==> src/rtl/ysyx_22040237_lsu.sv <==
// ============================================================================
// ysyx_22040237_lsu
// ----------------------------------------------------------------------------
// Multi-cycle load/store unit for the ysyx_22040237 core. It takes one decoded
// load/store at a time, issues exactly one request on the data-memory port,
// waits for that request's response and hands a single completion pulse to
// writeback. Loads return a sign- or zero-extended result; stores return a
// completion with no register write.
//
// FSM: IDLE -> REQ -> WAIT -> DONE -> IDLE (IDLE -> DONE for a misaligned
// access when the optional check is built in).
//
// Handshake: a memory request transfers in the cycle where mem_req_valid_o
// and mem_req_ready_i are both 1. mem_req_valid_o only rises in REQ and all
// mem_req_* outputs stay constant until that transfer. mem_resp_valid_i is
// only honoured in WAIT. lsu_ready_o is 1 only in IDLE, and an upstream access
// is taken when lsu_valid_i and lsu_ready_o are 1 with load_i or store_i set.
// There is no writeback backpressure: wb_valid_o is a one-cycle pulse.
//
// Configuration macro: YSYX_22040237_LSU_MISALIGN_EN
//   defined   : misaligned half/word/double accesses skip the memory request
//               and complete with misalign_o=1.
//   undefined : misalign_o is tied to 0; every access is issued, bytes beyond
//               lane 7 are dropped (store strobes truncated, missing load
//               bytes read as 0 before extension).
//
// Ports:
//   clk, rst               clock, synchronous active-high reset
//   lsu_valid_i/ready_o    upstream access handshake
//   load_i, store_i        access type (never both 1)
//   usign_i, size_i        zero-extend flag, size 00=B 01=H 10=W 11=D
//   base_i, offset_i       address operands (sum modulo 2^ADDR_W)
//   wdata_i, rd_idx_i      store data, destination register
//   mem_req_*              request channel to data memory
//   mem_resp_*             response channel (read data / write ack)
//   wb_*                   writeback completion
//   misalign_o             completion was a misaligned access
// ============================================================================
module ysyx_22040237_lsu #(
    parameter int ADDR_W = 64
) (
    input  logic              clk,
    input  logic              rst,
    input  logic              lsu_valid_i,
    output logic              lsu_ready_o,
    input  logic              load_i,
    input  logic              store_i,
    input  logic              usign_i,
    input  logic [1:0]        size_i,
    input  logic [63:0]       base_i,
    input  logic [63:0]       offset_i,
    input  logic [63:0]       wdata_i,
    input  logic [4:0]        rd_idx_i,
    output logic              mem_req_valid_o,
    input  logic              mem_req_ready_i,
    output logic              mem_req_wen_o,
    output logic [ADDR_W-1:0] mem_req_addr_o,
    output logic [63:0]       mem_req_wdata_o,
    output logic [7:0]        mem_req_wstrb_o,
    input  logic              mem_resp_valid_i,
    input  logic [63:0]       mem_resp_rdata_i,
    output logic              wb_valid_o,
    output logic              wb_wen_o,
    output logic [4:0]        wb_rd_idx_o,
    output logic [63:0]       wb_data_o,
    output logic              misalign_o
);

    typedef enum logic [1:0] {
        S_IDLE = 2'd0,
        S_REQ  = 2'd1,
        S_WAIT = 2'd2,
        S_DONE = 2'd3
    } state_t;

    state_t            r_state;
    state_t            w_next;

    logic [ADDR_W-1:0] r_addr;
    logic [1:0]        r_size;
    logic              r_usign;
    logic              r_store;
    logic [63:0]       r_wdata;
    logic [4:0]        r_rd_idx;
    logic [63:0]       r_rdata;

    logic [63:0]       w_sum;
    logic [ADDR_W-1:0] w_addr_new;
    logic              w_go;
    logic              w_mis_new;
    logic [2:0]        w_off;
    logic [7:0]        w_mask;
    logic [15:0]       w_strb_wide;
    logic [63:0]       w_wdata_lane;
    logic [63:0]       w_sh;
    logic [63:0]       w_ext;

    // Address wraps modulo 2^ADDR_W; upper sum bits are simply not kept.
    assign w_sum      = base_i + offset_i;
    assign w_addr_new = w_sum[ADDR_W-1:0];
    assign w_go       = lsu_valid_i & (load_i | store_i);
    assign w_off      = r_addr[2:0];

`ifdef YSYX_22040237_LSU_MISALIGN_EN
    logic r_misalign;

    always_comb begin
        w_mis_new = 1'b0;
        case (size_i)
            2'b01:   w_mis_new = w_sum[0];
            2'b10:   w_mis_new = (w_sum[1:0] != 2'b00);
            2'b11:   w_mis_new = (w_sum[2:0] != 3'b000);
            default: w_mis_new = 1'b0;
        endcase
    end
`else
    assign w_mis_new = 1'b0;
`endif

    // ------------------------------------------------------------------
    // State and latched access fields
    // ------------------------------------------------------------------
    always_ff @(posedge clk) begin
        if (rst) begin
            r_state  <= S_IDLE;
            r_addr   <= '0;
            r_size   <= 2'b00;
            r_usign  <= 1'b0;
            r_store  <= 1'b0;
            r_wdata  <= 64'd0;
            r_rd_idx <= 5'd0;
            r_rdata  <= 64'd0;
`ifdef YSYX_22040237_LSU_MISALIGN_EN
            r_misalign <= 1'b0;
`endif
        end else begin
            r_state <= w_next;
            if (r_state == S_IDLE && w_go) begin
                r_addr   <= w_addr_new;
                r_size   <= size_i;
                r_usign  <= usign_i;
                r_store  <= store_i;
                r_wdata  <= wdata_i;
                r_rd_idx <= rd_idx_i;
`ifdef YSYX_22040237_LSU_MISALIGN_EN
                r_misalign <= w_mis_new;
`endif
            end
            if (r_state == S_WAIT && mem_resp_valid_i) begin
                r_rdata <= mem_resp_rdata_i;
            end
        end
    end

    // ------------------------------------------------------------------
    // Next-state logic
    // ------------------------------------------------------------------
    always_comb begin
        w_next = r_state;
        case (r_state)
            S_IDLE: begin
                if (w_go) begin
                    w_next = w_mis_new ? S_DONE : S_REQ;
                end
            end
            S_REQ: begin
                if (mem_req_ready_i) begin
                    w_next = S_WAIT;
                end
            end
            S_WAIT: begin
                if (mem_resp_valid_i) begin
                    w_next = S_DONE;
                end
            end
            S_DONE: begin
                w_next = S_IDLE;
            end
            default: begin
                w_next = S_IDLE;
            end
        endcase
    end

    // ------------------------------------------------------------------
    // Lane alignment and load extension
    // ------------------------------------------------------------------
    always_comb begin
        w_mask = 8'h01;
        case (r_size)
            2'b00:   w_mask = 8'h01;
            2'b01:   w_mask = 8'h03;
            2'b10:   w_mask = 8'h0F;
            default: w_mask = 8'hFF;
        endcase
    end

    // Shifting in a 16-bit field and keeping the low byte drops strobes that
    // would fall beyond lane 7.
    assign w_strb_wide  = {8'h00, w_mask} << w_off;
    assign w_wdata_lane = r_wdata << {w_off, 3'b000};
    assign w_sh         = r_rdata >> {w_off, 3'b000};

    always_comb begin
        w_ext = 64'd0;
        case (r_size)
            2'b00:   w_ext = r_usign ? {56'd0, w_sh[7:0]}  : {{56{w_sh[7]}},  w_sh[7:0]};
            2'b01:   w_ext = r_usign ? {48'd0, w_sh[15:0]} : {{48{w_sh[15]}}, w_sh[15:0]};
            2'b10:   w_ext = r_usign ? {32'd0, w_sh[31:0]} : {{32{w_sh[31]}}, w_sh[31:0]};
            default: w_ext = w_sh;
        endcase
    end

    // ------------------------------------------------------------------
    // Outputs: everything is decoded from the current state so that idle
    // and reset cycles present all-zero buses.
    // ------------------------------------------------------------------
    always_comb begin
        lsu_ready_o     = 1'b0;
        mem_req_valid_o = 1'b0;
        mem_req_wen_o   = 1'b0;
        mem_req_addr_o  = '0;
        mem_req_wdata_o = 64'd0;
        mem_req_wstrb_o = 8'h00;
        wb_valid_o      = 1'b0;
        wb_wen_o        = 1'b0;
        wb_rd_idx_o     = 5'd0;
        wb_data_o       = 64'd0;
        misalign_o      = 1'b0;
        case (r_state)
            S_IDLE: begin
                lsu_ready_o = 1'b1;
            end
            S_REQ: begin
                mem_req_valid_o = 1'b1;
                mem_req_wen_o   = r_store;
                mem_req_addr_o  = r_addr;
                if (r_store) begin
                    mem_req_wdata_o = w_wdata_lane;
                    mem_req_wstrb_o = w_strb_wide[7:0];
                end
            end
            S_DONE: begin
                wb_valid_o  = 1'b1;
                wb_rd_idx_o = r_rd_idx;
`ifdef YSYX_22040237_LSU_MISALIGN_EN
                if (r_misalign) begin
                    misalign_o = 1'b1;
                end else if (!r_store) begin
                    wb_wen_o  = 1'b1;
                    wb_data_o = w_ext;
                end
`else
                if (!r_store) begin
                    wb_wen_o  = 1'b1;
                    wb_data_o = w_ext;
                end
`endif
            end
            default: begin
            end
        endcase
    end

endmodule
==> config.mk <==
export PLATFORM = asap7
export DESIGN_NAME = ysyx_22040237_lsu
export DESIGN_NICKNAME = d
export VERILOG_FILES = /design/src/rtl/ysyx_22040237_lsu.sv
export SDC_FILE = /design/constraint.sdc
export NUM_CORES = 1
export LEC_CHECK = 0
export BUFFER_PORTS_ARGS = -buffer_cell BUFx4_ASAP7_75t_R
export CORE_AREA = 1.5 1.5 18.1 30.7
export CORNER = BC
export CTS_CLUSTER_DIAMETER = 20
export DETAILED_ROUTE_END_ITERATION = 10
export DIE_AREA = 0 0 19.6 32.2
export GPL_ROUTABILITY_DRIVEN = 1
export GPL_TIMING_DRIVEN = 0
export PLACE_DENSITY = 0.92
export SYNTH_ARGS = -nofsm -noshare
export SYNTH_HDL_FRONTEND = slang
export SYNTH_SLANG_ARGS = --single-unit
export TNS_END_PERCENT = 30
==> constraint.sdc <==
# times in ps, capacitances in fF
create_clock -name clk -period 365 [get_ports clk]
set_input_delay 36.5 -clock clk [delete_from_list [all_inputs] [get_ports clk]]
set_output_delay 36.5 -clock clk [all_outputs]
set_load 1 [all_outputs]
== Word level (Yosys, flattened, before mapping) ==
Cells that the tools add are included.

* Input port bits: 271
* Word-level logic and storage cells: 50
* Bits in registers: 203

* Reduce and logical (&&, ||, !) cells: 5
* Mux-type cells: 23
* $add $sub $neg: 1
* Equal/unequal tests: 8
* Shift-type cells: 3
* Bitwise operators: 2

{| class="wikitable"
|+ Operators with widths
! kind !! number
|-
| 64-bit two-way mux || 8
|-
| 64-bit one-hot mux with 3 select lines || 1
|-
| 64-bit adder || 1
|-
| 64-bit by 6-bit << shifter with 64-bit output || 1
|-
| 64-bit by 6-bit >> shifter with 64-bit output || 1
|-
| 8-bit one-hot mux with 3 select lines || 1
|-
| 8-bit two-way mux || 2
|-
| 2-bit one-hot mux with 4 select lines || 1
|-
| 8-bit by 3-bit << shifter with 8-bit output || 1
|-
| 2-bit == test, second input constant || 3
|-
| 1-bit two-way mux || 6
|-
| 2-bit two-way mux || 3
|-
| 2-bit inequality test, second input constant || 3
|-
| 5-bit two-way mux || 1
|-
| 2-bit by 1-bit == test with 1-bit output, second input constant || 2
|-
| 2-bit logical NOT || 2
|-
| 3-bit AND reduction || 1
|-
| 1-bit logical AND || 2
|-
| 1-bit AND || 1
|-
| 1-bit OR || 1
|}

== Depth between registers and ports, before layout ==
Gate-level depths: netlist (run 1).

* Depth after elaboration: 5
* Depth in mapped cells: 11
* Depth with buffers taken out: 11

== Least setup slack after synthesis (run 1) ==
No wires, ideal clock.

* Path kind: input to register
* Start point: input port base_i[0]
* End point: register r_addr[46]
* Arrival time: 272.0 ps
* Cell stages on the path: 11
* Library setup time: 15.2 ps
* Required time: 349.8 ps
* Path slack: 77.8 ps
* Cell sequence: AND2x2 > FAx1 > INVx1 > AOI211x1 > OR4x1 > NAND2x1 > AO221x2 > AO221x2 > AO21x2 > XOR2x2 > OA211x2

* Longest elaborated chain between the ends: 1

{| class="wikitable"
|+ RTL lines
! element !! line !! text
|-
| start, declared || 50 || <nowiki>input logic [63:0] base_i,</nowiki>
|-
| 64-bit adder || 99 || <nowiki>assign w_sum = base_i + offset_i;</nowiki>
|-
| end signal, assigned || 139 || <nowiki>r_addr <= w_addr_new;</nowiki>
|-
| end, declared || 79 || <nowiki>logic [ADDR_W-1:0] r_addr;</nowiki>
|}

No other way between the ends.
A chain may end at the register's enable or synchronous reset.

== Worst setup path in the final report (run 1) ==
* Start point: register r_addr[1]
* End point: output port wb_data_o[22]

* Longest elaborated chain between the ends: 5

{| class="wikitable"
|+ RTL lines
! element !! line !! text
|-
| 64-bit by 6-bit >> shifter with 64-bit output * || 202 || <nowiki>assign w_sh = r_rdata >> {w_off, 3'b000};</nowiki>
|-
| 64-bit two-way mux (on tied branches) || 209, 207, 208 ||
|-
| 64-bit one-hot mux with 3 select lines * || 206 || <nowiki>case (r_size)</nowiki>
|-
| 64-bit two-way mux * || 254 || <nowiki>if (!r_store) begin</nowiki>
|-
| 64-bit two-way mux * || 230 || <nowiki>case (r_state)</nowiki>
|-
| end, declared || 65 || <nowiki>output logic [63:0] wb_data_o,</nowiki>
|}

Every way passes the cells marked *; elsewhere a longest branch is shown, timed or not.

==> summary by stage, run 1 <==
Status
The flow ran to the end, and the final reports show no timing, DRC or antenna violations.

Timing
The relative slew slack is 81.4%. In the post-route analysis, the smallest setup slack over all paths is 6.96 ps. The transition time at the pin with the least slew margin is 59.4 ps.

Of the available clock period, the critical path in the final layout requires 98.1%. The post-route worst hold slack is 1.55 ps. Setup violations remaining at the end of the flow were counted as 0. For the finished layout, the period the worst path requires is 358 ps. The total count of hold-check failures in the final report is 0.

Clock skew on the completed layout was measured at 4.28 ps. The maximum clock rate is 2790 MHz. The number of pins exceeding their max-slew limit in the final report is 0.

Setup repair after global routing could not meet its margin everywhere. The total negative slack is 0 ps.

Drt
The vias after detailed routing is 26.1k. After detailed routing, the number of remaining DRC violations is 0. The wire length on M2 is 2510 microns. The iteration count of the initial detailed-routing pass is 5. After detailed routing, the M3 layer carries 4810 microns of wire. Dividing the detail-routed wire length by the instance count gives 2.93 microns.

The final wirelength is 9350 microns. The routed length on M4 is 1220 microns. After the first detailed-routing iteration, the DRC count stood at 616. The detailed-route vias per instance is 8.18. The remaining antenna violation count is 0.

Finish
Once layout is done, the placed cells without fillers occupy 340 sq um. Excluding fillers, the count of instances in the completed layout stands at 3191. The total of fill cells in the finished design is 2377. The end-of-flow core utilization is 71.0%.

The repair_antennas step left the layout with diodes totalling 0. For this run, the post-layout net count is 3245. Cells with a size suffix above 1 make up 56.7% of the layout. The signed area change from the synthesized netlist to the final layout is 25.3%.

Synthesis
The cell area after synthesis is 271 sq um. Ranked by total cell area, the synthesized netlist is headed by DFFHQNx1 (22%), OA211x2 (14%), AO21x1 (9.4%), NAND2x1 (8.3%), AND2x2 (6.2%). The fraction of synthesis flops using an asynchronous set or reset pin is 0%. The share of synthesized cell area in and, or, nand and nor gates is 25.8%. The synthesized instance count is 2357. The average size of a mapped cell is 0.115 sq um. Summing the sequential cell areas from Yosys gives 21.8% of the chip area. The cell type with the largest total area after synthesis is DFFHQNx1. Of the total synthesized cell area, the portion taken by full adders, half adders and majority gates is 2.49%.

The net count after synthesis is 2629. The synthesized netlist devotes 35.6% of its cell area to compound gates. The most used flip-flop cell after synthesis is DFFHQNx1. The leading cell type by number of instances after synthesis is OA211x2. Counting flops and latches in the post-synthesis netlist gives 203.

For this run, the number of Yosys warnings is 1. The xor and xnor area share after synthesis is 7.26%. Sorting the synthesized cells by how often they occur yields OA211x2 (331), AO21x1 (293), NAND2x1 (259). The area fraction of the dominant cell type after synthesis is 21.8%. The largest family of logic cells by synthesized area is compound AO/OA/AOI/OAI gates. The number of different library cells in the post-synthesis netlist is 43.

Power and ir drop
Summed over all nets, the switching power comes to 1.06 mW. The leakage power is 239 nW. The clock power share is 20.2%. The sequential group share of total power is 32.7%. The internal power is 2.01 mW.

VDD sags by at most 0.00788 V. In this run, the combinational gates consume 47.0% of the power. In this run the power density over the cells is 9040 nW/um^2. Net switching is 34.6% of the power. The completed layout was analyzed and its total power is 3.07 mW.

Place
The worst slack at placement is 34.6 ps. Input and output buffers added on the ports amount to 469. The wire-length estimate of the detail-placed layout is 7990 microns.

The number of placed cells counting well taps is 3040. The congestion estimate from routability-driven global placement came to 0.698. The post-placement cell area is 326 sq um.

Setup path
The worst flop-to-flop path endpoint is r_wdata[25]. The required time at the endpoint of the critical path is 329 ps. The maximum fanout along the worst path is 10. The kind of cell adding the most delay to the critical path is compound AO/OA/AOI/OAI gates. The critical path in this run is classified as reg -> out. The worst setup path is captured at a primary output. Data arrives at the worst endpoint at 322 ps. STA classifies the critical path startpoint as a flop. Counting buffers and inverters, the worst setup path is 11 cells deep. Setup slack on the worst reg-to-reg path comes out at 144 ps. The slowest stage cell on the critical path is DFFHQNx1. In this run the worst setup path terminates at wb_data_o[22]. The critical path contains buffers and inverters numbering 4 combined.

The critical path startpoint is r_addr[1]. The largest incremental delay on the critical path is 42 ps. The start of the worst register-to-register path is r_state[1]. The worst reg-to-reg path cell count is 7. Walking the worst path, the cells encountered are BUFx6f > BUFx4f > AND2x2 > AO22x1 > OA211x2 > AO21x1 > AND3x4 > BUFx2 > AO21x1 > AND2x2 > BUFx4.

Hold path
The worst hold path class is in -> reg.

CTS
The clock tree buffer depth is 3. TritonCTS built the clock tree. The clock sink total is 203. The clock latency of the later-clocked register in the worst-skew pair is 62 ps. In this run the number of H-tree levels came out at 1. The clock transition at the registers of the reported paths is 14 ps. The root cell of the clock tree is BUFx8. The number of buffers added by the clock tree synthesis step is 12.

Global routing
The total global routing overflow is 0. The via count of the first global-routing pass is 24.3k. The maximum number of pins on one net before global-route repair is 27. In the global route stage, overall resource usage came out at 16.8%. The first global-routing pass estimated 13500 microns of wire.

Floorplanning
The initial standard-cell utilization of the core is 56.7%. The floorplan step set the die height to 32.2 microns. The total area inside the core boundary comes to 479 sq um. The initialized floorplan defines 107 standard-cell rows. The die covers 631 sq um.

The x dimension of the die is 19.6 microns. Pin placement for this block handled 482 I/O pins.

Flow run
Across the run, the number of max-cap violations was 0.
==> metal layers <==
layer  part of all wire (%)  track usage (%)
M7                     0.21            0.334
M6                     0.13           0.0296
M5                      8.3             8.38
M4                       13             5.01
M3                       51             38.2
M2                       27             29.6
==> state kept, by name (all words and copies together), names as in the netlist <==
signal	count
r_store	1
r_size	2
r_state	2
r_addr	64
r_rd_idx	5
r_wdata	64
r_rdata	64
r_usign	1
==> what timing repair did <==
action | 4_1_cts | 5_1_grt
gates resized for setup | 4 | 15
endpoints found under the setup margin | 32 | 32
hold buffers | 119 | 12
endpoints found under the hold margin | 119 | 12
setup buffers | 0 | 1
cloned | 0 | 1
pin swaps | 0 | 1
==> cells by family after synthesis <==
| family | count (synthesis) |
|---|---|
| AO/OA/AOI/OAI | 885 |
| AND/OR/NAND/NOR | 790 |
| buffers and inverters | 305 |
| flip-flops | 203 |
| XOR/XNOR | 122 |
| adder cells (fa/ha/maj) | 51 |
| other | 1 |
==> power groups by stage <==
stage	clock network [mW]	logic [mW]	registers, mW
finish	0.622	1.45	1.01
global route	0.638	1.48	1.01
CTS	0.619	1.41	1.01
detailed placement	0	1.38	1.03
global placement	0	1.36	1.03
floorplan	0	1.07	1.02
==> worst min-delay path by stage <==
| stage | cells past startpoint | startpoint | slack (ps) | end |
|---|---|---|---|---|
| global placement | 2 | r_addr[60] | 45 | r_addr[60] |
| detailed placement | 2 | r_addr[60] | 45 | r_addr[60] |
| finish | 2 | wdata_i[14] | 2 | r_wdata[14] |
| floorplan | 2 | r_addr[57] | 43 | r_addr[57] |
| global route | 2 | wdata_i[14] | 0.1 | r_wdata[14] |
| CTS | 2 | mem_resp_rdata_i[8] | 0.002 | r_rdata[8] |
==> area by class of cell <==
class                           instances  area [sq um]  area share, %
Timing Repair Buffer                  602          57.6           16.9
Tie cell                                1        0.0437         0.0129
Sequential cell                       203          59.2           17.4
Tap cell                              214          6.24           1.83
Inverter                              117          5.18           1.52
Multi-Input combinational cell       1848           193           56.9
Clock buffer                           15          4.04           1.19
Clock inverter                          3         0.292         0.0857
Buffer                                188          14.2           4.18
==> worst reg2reg max path, stage by stage (launching register included) <==
cell and delay, ps:
DFFHQNx1 35, BUFx2 26, AND2x2 25, NAND2x1 19, BUFx2 29, BUFx2 36
NAND2x1 20, OA211x2 29
==> layout by cell type (no fill, tap or decap), types with 2 or more instances in the layout <==
master / n
AO221x2: 2
BUFx16f: 10
AND3x1: 124
BUFx3: 5
AO221x1: 42
AO211x2: 2
BUFx8: 3
AO31x2: 9
AO32x1: 11
NAND3x1: 2
AOI21x1: 30
AND4x1: 30
AOI221x1: 3
NAND2x1: 259
BUFx2: 310
OA21x2: 128
INVx1: 115
XNOR2x1: 2
OAI21x1: 7
NOR2x1: 112
OA31x2: 2
OR3x1: 18
MAJx2: 50
OR4x1: 4
NOR3x1: 5
BUFx6f: 5
BUFx4: 469
DFFHQNx1: 203
OA211x2: 331
AO21x2: 2
BUFx4f: 2
AND2x2: 193
AO22x1: 11
AOI211x1: 8
XOR2x2: 91
XOR2x1: 7
XNOR2x2: 22
OR2x2: 41
AO21x1: 293
(Power assumes the default switching activity.)
==> run 2, diff against run 1 <==
- clock period: 365 -> 330 ps (I/O delays scaled with it)
==> run 2 against run 1 <==
The flow now finishes with violations (setup timing); routed wire length increased by 1.3%; clock power rose by 11%; sequential power grew 9.9%; clock skew is 0.48 ps lower; combinational power is 12% higher; via count is 1.2% higher; critical endpoint is now wb_data_o[55]; highest routed layer unchanged.
==> summary by stage, run 2 (synthesized netlist as in run 1, its figures left out) <==
Finish
The total of fill cells in the finished design is 2330 (-2.0%). The most common cell after layout, fill and taps aside is BUFx4. The largest registers in the layout are r_addr x64, r_rdata x64, r_wdata x64.

The layout cell share with drive strength beyond 1 is 57.1% (+0.44 points). The area of the multi-input gates is 194 sq um (about the same). The signed area change from the synthesized netlist to the final layout is 26.7%. The number of cells in the finished layout apart from fillers came to 3205 (+0.44%). The top cell types in the final layout, fill and taps aside, are BUFx4 (439), OA211x2 (331), AO21x1 (293). The net count of the finished layout came to 3259 (+0.43%). The total area of sequential cells is 59.2 sq um (about the same). The post-layout instance area is 344 sq um (+1.1%). The number of inserted diodes is 0 (unchanged).

Place
The global placer's final weighted congestion is 0.698 (unchanged). The post-placement cell area is 326 sq um (unchanged). The count of input and output buffers is 469 (unchanged). The worst slack at placement is 3.14 ps (-31.5 ps). The HPWL reported at the end of detailed placement is 7990 microns (unchanged).

The number of placed cells counting well taps is 3040 (unchanged).

CTS
The CTS tree is done. The number of buffers added by the clock tree synthesis step came to 12 (unchanged). The number of levels in the clock H-tree is 1 (unchanged). The clock sink total is 203 (unchanged). The root buffer cell chosen for the clock tree is BUFx8.

The clock tree buffer depth was 3 (unchanged). The clock latency of the later-clocked register in the worst-skew pair is 59 ps (-3 ps). The clock transition at the registers of the reported paths is 23 ps (+9 ps).

Setup path
The critical path starts at r_addr[1]. The required time at the endpoint of the critical path is 297 ps (-32 ps). The data arrival time at the worst-slack endpoint was 317 ps (-4 ps). The startpoint identified for the worst register-to-register timing path is r_state[1]. STA classifies the critical path startpoint as a flop.

The maximum fanout along the worst path was 8 (-2). The worst setup path is of the reg -> out kind. The critical path endpoint category is a primary output.

Timing
Setup repair after global routing could not meet its margin everywhere. The number of pins exceeding their max-slew limit in the final report was 0 (unchanged). The smallest clock period supported by the final layout is computed as 350 ps. The transition time at the pin with the least slew margin is 56.3 ps (-3.07 ps). The final setup slack of the worst path is -20.2 ps (-27.2 ps). The total count of hold-check failures in the final report is 0 (unchanged). The final critical path takes up 106% of the cycle. The count of endpoints failing setup in the final report is 62 (+62). Timing would allow up to 2860 MHz. The relative slew slack came to 82.4% (+0.96 points). The setup clock skew after layout is 3.80 ps (-0.484 ps).

Power and ir drop
The worst supply voltage drop on vdd is 0.00946 V (+20%). The clock power share is 20.0% (-0.2 points). The fraction of power spent switching nets was 34.5% (-0.070 points). The share of power burned in combinational logic is 47.5% (+0.5 points). The switching power summed over all nets is 1.19 mW (+12%). The internal power is 2.25 mW (+12%). The leakage power was 245 nW (+2.5%). The sequential group share of total power came to 32.4% (-0.3 points). The power density over the cells is 10000 nW/um^2 (+11%).

Global routing
The wire length of the first global-routing pass is 13600 microns (+0.83%). The total global routing overflow came to 0 (unchanged). The via count of the first global-routing pass was 24.4k (+0.63%).

The global-route usage over all layers is 17.0% (+0.12 points). The maximum number of pins on one net before global-route repair is 27 (unchanged).

Floorplanning
The die footprint was 631 sq um (unchanged). The x dimension of the die is 19.6 microns (unchanged). The die height was 32.2 microns (unchanged). The number of rows in the core area is 107 (unchanged). The area of the placeable core is 479 sq um (unchanged). The initial standard-cell utilization of the core came to 56.7% (unchanged). The I/O pin count was 482 (unchanged).

Drt
The number of design-rule violations left by the first detailed-router iteration was 637 (+3.4%). The vias after detailed routing is 26.4k (+1.2%). The remaining antenna violation count came to 0 (unchanged). The routed wirelength normalized by instance count was 2.95 microns (+0.82%). The iteration count of the initial detailed-routing pass came to 4 (-1). The remaining routing DRC violations is 0 (unchanged). The detailed-route vias per instance is 8.24 (+0.77%). The final wirelength is 9470 microns (+1.3%).

Status
The checks that failed: setup timing. The flow ran to the end, but the final reports show violations.

Hold path
The startpoint identified for the worst hold timing path is mem_resp_rdata_i[51]. The worst hold path class is in -> reg.

Flow run
The number of violations of the max-capacitance limit is 0 (unchanged).
-- run 2: cell types whose count changed in the layout (fill, tap and decap cells not counted), moves of 3 or more --
cell / before / now
BUFx6f: 5 / 36
BUFx12f: 0 / 3
BUFx3: 5 / 33
BUFx2: 310 / 290
BUFx4: 469 / 439
-- run 2: final timing paths --
kind / end / slack [ps] / cells past startpoint
worst max-delay path: wb_data_o[55] / -20 / 12
worst min-delay path: r_rdata[51] / 3 / 3
worst max register to register: r_rd_idx[1] / 111 / 7
worst min register to register: r_addr[60] / 46 / 2
-- run 2: routing by layer --
metal | routed length [microns] | global-route usage [%] | part of all wire (%)
M7 | 28 | 0.448 | 0.30
M6 | 5 | 0.0198 | 0.053
M5 | 814 | 8.60 | 8.6
M4 | 1260 | 5.04 | 13
M3 | 4860 | 38.3 | 51
M2 | 2500 | 29.8 | 26
-- run 2: final cells by class --
class                           instances  share of cell area [%]
Sequential cell                       203                    17.2
Tap cell                              214                    1.81
Clock inverter                          3                  0.0848
Tie cell                                1                  0.0127
Inverter                              117                    1.51
Buffer                                188                    4.36
Multi-Input combinational cell       1848                    56.3
Timing Repair Buffer                  616                    17.5
Clock buffer                           15                    1.17
-- run 2: critical path, cell delays in order (launching register included) --
cell and delay (ps):
DFFHQNx1 39, BUFx6f 17, BUFx6f 14, NAND2x2 6
OA211x2 27, AO21x1 19, OA21x2 19, AO21x1 16
AND3x4 22, OR2x6 26, BUFx6f 17, OA21x2 18
BUFx6f 12
-- run 2: stage by stage --
| stage | total power, mW | util (%) | hold slack, ps | TNS [ps] |
|---|---|---|---|---|
| floorplan | 2.31 | - | 43.4 | 0 |
| global placement | 2.64 | 68.0 | 45.0 | 0 |
| detailed placement | 2.66 | 68.0 | 44.8 | 0 |
| CTS | 3.38 | 71.3 | 3.03 | -674 |
| global route | 3.49 | 71.8 | 1.81 | -1337 |
| finish | 3.44 | 71.8 | 2.70 | -784 |
-- run 2: power by group through the flow --
stage	sequential (mW)	combinational [mW]	clock [mW]
6_report	1.11	1.63	0.689
5_1_grt	1.12	1.67	0.705
4_1_cts	1.11	1.58	0.685
3_5_place_dp	1.14	1.52	0
3_3_place_gp	1.14	1.50	0
2_1_floorplan	1.13	1.18	0
-- run 2: repair_timing --
action	4_1_cts	5_1_grt
setup buffers	5	2
hold endpoints to repair	137	0
endpoints found under the setup margin	124	124
resized for setup	33	91
pin swaps	1	22
hold buffers	137	0
gates cloned	0	3
==> run 3, diff against run 2 <==
- REMOVE_ABC_BUFFERS: not set -> 1
==> run 3 against run 2 <==
The flow still finishes with violations (setup timing); flip-flop and latch count unchanged; cell area up 1.0%; maximum frequency down 11%; clock skew increased by 2.6 ps; clock power increased by 12%; global-route usage is 0.26 points higher; critical path type unchanged.
==> summary by stage, run 3 (synthesized netlist as in run 1, its figures left out) <==
Timing
The part of the cycle the worst path needs is 119% (+13 points). The count of endpoints failing setup in the final report was 94 (+52%). The maximum clock rate is 2550 MHz (-11%). The relative slew slack is 44.6% (-38 points). The transition time at the pin with the least slew margin is 177 ps (+121 ps). Setup repair after global routing could not meet its margin everywhere.

The shortest period the worst path allows came to 392 ps (+41.6 ps). The post-route worst hold slack is 3.28 ps (+0.574 ps). The total count of hold-check failures in the final report was 0 (unchanged). The final setup slack of the worst path was -61.8 ps (-41.6 ps). The setup clock skew after layout came to 6.36 ps (+2.56 ps).

The number of pins exceeding their max-slew limit in the final report is 0 (unchanged).

Floorplanning
The area of the placeable core was 479 sq um (unchanged). The number of rows in the core area is 107 (unchanged). The x dimension of the die is 19.6 microns (unchanged). The die height is 32.2 microns (unchanged). The die footprint is 631 sq um (unchanged). The initial standard-cell utilization of the core is 56.7% (unchanged). The I/O pin count is 482 (unchanged).

Finish
The number of inserted diodes is 0 (unchanged). The layout cell share with drive strength beyond 1 was 56.0% (-1.1 points). The net count of the finished layout is 3154 (-3.2%). The total of fill cells in the finished design came to 2033 (-13%). In the final layout, the registers with the most flip-flops are r_addr x64, r_rdata x64, r_wdata x64.

In the layout the commonest cells are BUFx4 (438), OA211x2 (331), AO21x1 (292). The library cell used most frequently in the layout, excluding fill and tap cells, is BUFx4. From synthesis to final layout, the design area changed by 27.9%.

The post-layout instance area was 347 sq um (+1.0%). The end-of-flow core utilization was 72.5% (+0.73 points).

Setup path
The worst reg-to-reg path cell count is 8 (+1). The critical setup path kind is reg -> out. The combined buffer and inverter count along the critical path is 4 (unchanged). STA classifies the critical path startpoint as a flop. The maximum fanout along the worst path is 11 (+3). The critical path goes through BUFx16f > BUFx6f > AND2x2 > AO21x1 > NAND2x1 > AO21x1 > OA211x2 > AO21x1 > AND3x2 > BUFx2 > OA21x2 > BUFx4. The start of the worst register-to-register path is r_state[1]. The critical path endpoint category is a primary output. The data arrival time at the worst-slack endpoint was 359 ps (+42 ps). The flop-to-flop setup slack is -15 ps (-126 ps). Tracing the worst setup path back leads to its startpoint at r_addr[1]. Among all stages on the critical path, the largest delay is contributed by DFFHQNx3. The worst flop-to-flop path endpoint is r_addr[54]. In this design, the critical path's most frequently occurring cell is AO21x1. The largest incremental delay on the critical path is 54 ps (+14 ps). The kind of cell adding the most delay to the critical path is compound AO/OA/AOI/OAI gates. The required time at the endpoint of the critical path is 297 ps (about the same).

Place
The post-placement cell area is 320 sq um (-1.7%). The count of input and output buffers was 480 (+2.3%). The global placer's final weighted congestion is 0.614 (-12%). The HPWL reported at the end of detailed placement is 6680 microns (-16%). The worst slack at placement came to -211 ps (-214 ps).

Flow run
The number of violations of the max-capacitance limit is 0 (unchanged).

Drt
The vias after detailed routing is 26.7k (+1.1%). The number of design-rule violations left by the first detailed-router iteration is 842 (+32%). The remaining antenna violation count is 0 (unchanged).

The iteration count of the initial detailed-routing pass is 5 (+1). The routed wirelength normalized by instance count came to 3.13 microns (+6.0%). The detailed-route vias per instance is 8.60 (+4.4%). The remaining routing DRC violations is 0 (unchanged). The final wirelength is 9720 microns (+2.6%).

Global routing
The total global routing overflow is 0 (unchanged). The global-route usage over all layers was 17.2% (+0.26 points). The via count of the first global-routing pass is 24.4k (-0.11%). The maximum number of pins on one net before global-route repair is 66 (+140%).

The wire length of the first global-routing pass was 13900 microns (+1.7%).

Power and ir drop
The power density over the cells came to 10300 nW/um^2 (+3.2%). The post-layout total power is 3.58 mW (+4.2%). The leakage power was 257 nW (+5.2%).

The worst supply voltage drop on vdd came to 0.00928 V (-1.9%).

Hold path
The source of the worst hold timing path is rd_idx_i[3]. The worst hold path class is in -> reg. The endpoint of the worst hold path is r_rd_idx[3]. The number of cells traversed by the worst hold path is 3 (unchanged).

CTS
The clock transition at the registers of the reported paths came to 18 ps (-5 ps). The clock sink total is 203 (unchanged). The cell sitting at the root of the clock tree is a BUFx8. The clock tree buffer depth came to 3 (unchanged).

TritonCTS built the clock tree. The clock latency of the later-clocked register in the worst-skew pair came to 63 ps (+4 ps). The number of levels in the clock H-tree is 1 (unchanged). The number of buffers added by the clock tree synthesis step came to 13 (+1).

Status
The flow ran to the end, but the final reports show violations. The final reports fail on setup timing.
==> run 3: timing repair <==
| action | CTS | global route |
|---|---|---|
| pin swaps | 34 | 29 |
| resized for setup | 155 | 28 |
| hold buffers | 137 | 1 |
| hold endpoints to repair | 137 | 1 |
| setup buffers | 38 | 1 |
| endpoints found under the setup margin | 184 | 113 |
| cloned | 19 | 1 |
==> run 3: power by group <==
part,switching [mW],internal (mW),total (mW)
combinational,0.777,0.910,1.69
sequential,0.0764,1.04,1.12
clock,0.370,0.405,0.775
==> run 3: worst reg2reg max path, stage delays in order (launching register included) <==
cell	delay, ps
DFFHQNx2	62
AND2x4	43
NAND2x2	66
BUFx16f	32
BUFx16f	28
BUFx16f	28
OR2x2	40
AO211x2	17
OA211x2	19
==> run 3: routing by layer <==
metal  global-route usage, %  wire length, microns  share of wire, %
M5                      6.48                   605               6.2
M7                         0                    16              0.16
M4                      7.05                  1630                17
M6                         0                     3             0.031
M2                      32.2                  2570                26
M3                      37.8                  4890                50
==> run 3: how the worst max path moves through the flow <==
stage | depth (start not counted) | endpoint | slack (ps)
floorplan | 8 | wb_data_o[32] | -665
global placement | 9 | wb_data_o[51] | -949
detailed placement | 12 | wb_data_o[51] | -211
CTS | 12 | wb_data_o[42] | -47
global route | 12 | wb_data_o[27] | -65
finish | 12 | wb_data_o[27] | -62
==> run 3: final cells by class <==
type / count / area [sq um] / area share [%]
clock buffers: 19 / 4.74 / 1.36
clock inverters: 3 / 0.335 / 0.0965
inverters: 117 / 5.82 / 1.67
multi-input cells: 1853 / 195 / 56.2
flip-flops and latches: 203 / 59.3 / 17.1
well taps: 214 / 6.24 / 1.80
tie cells: 1 / 0.0437 / 0.0126
repair buffers: 690 / 75.2 / 21.6
repair inverters: 3 / 0.423 / 0.122
==> run 3: metrics by stage <==
| step | std cells | TNS [ps] |
|---|---|---|
| 2_1_floorplan | 2169 | -116175 |
| 3_3_place_gp | 2863 | -177430 |
| 3_5_place_dp | 2885 | -13486 |
| 4_1_cts | 3100 | -2359 |
| 5_1_grt | 3103 | -3710 |
| 6_report | 3103 | -3312 |
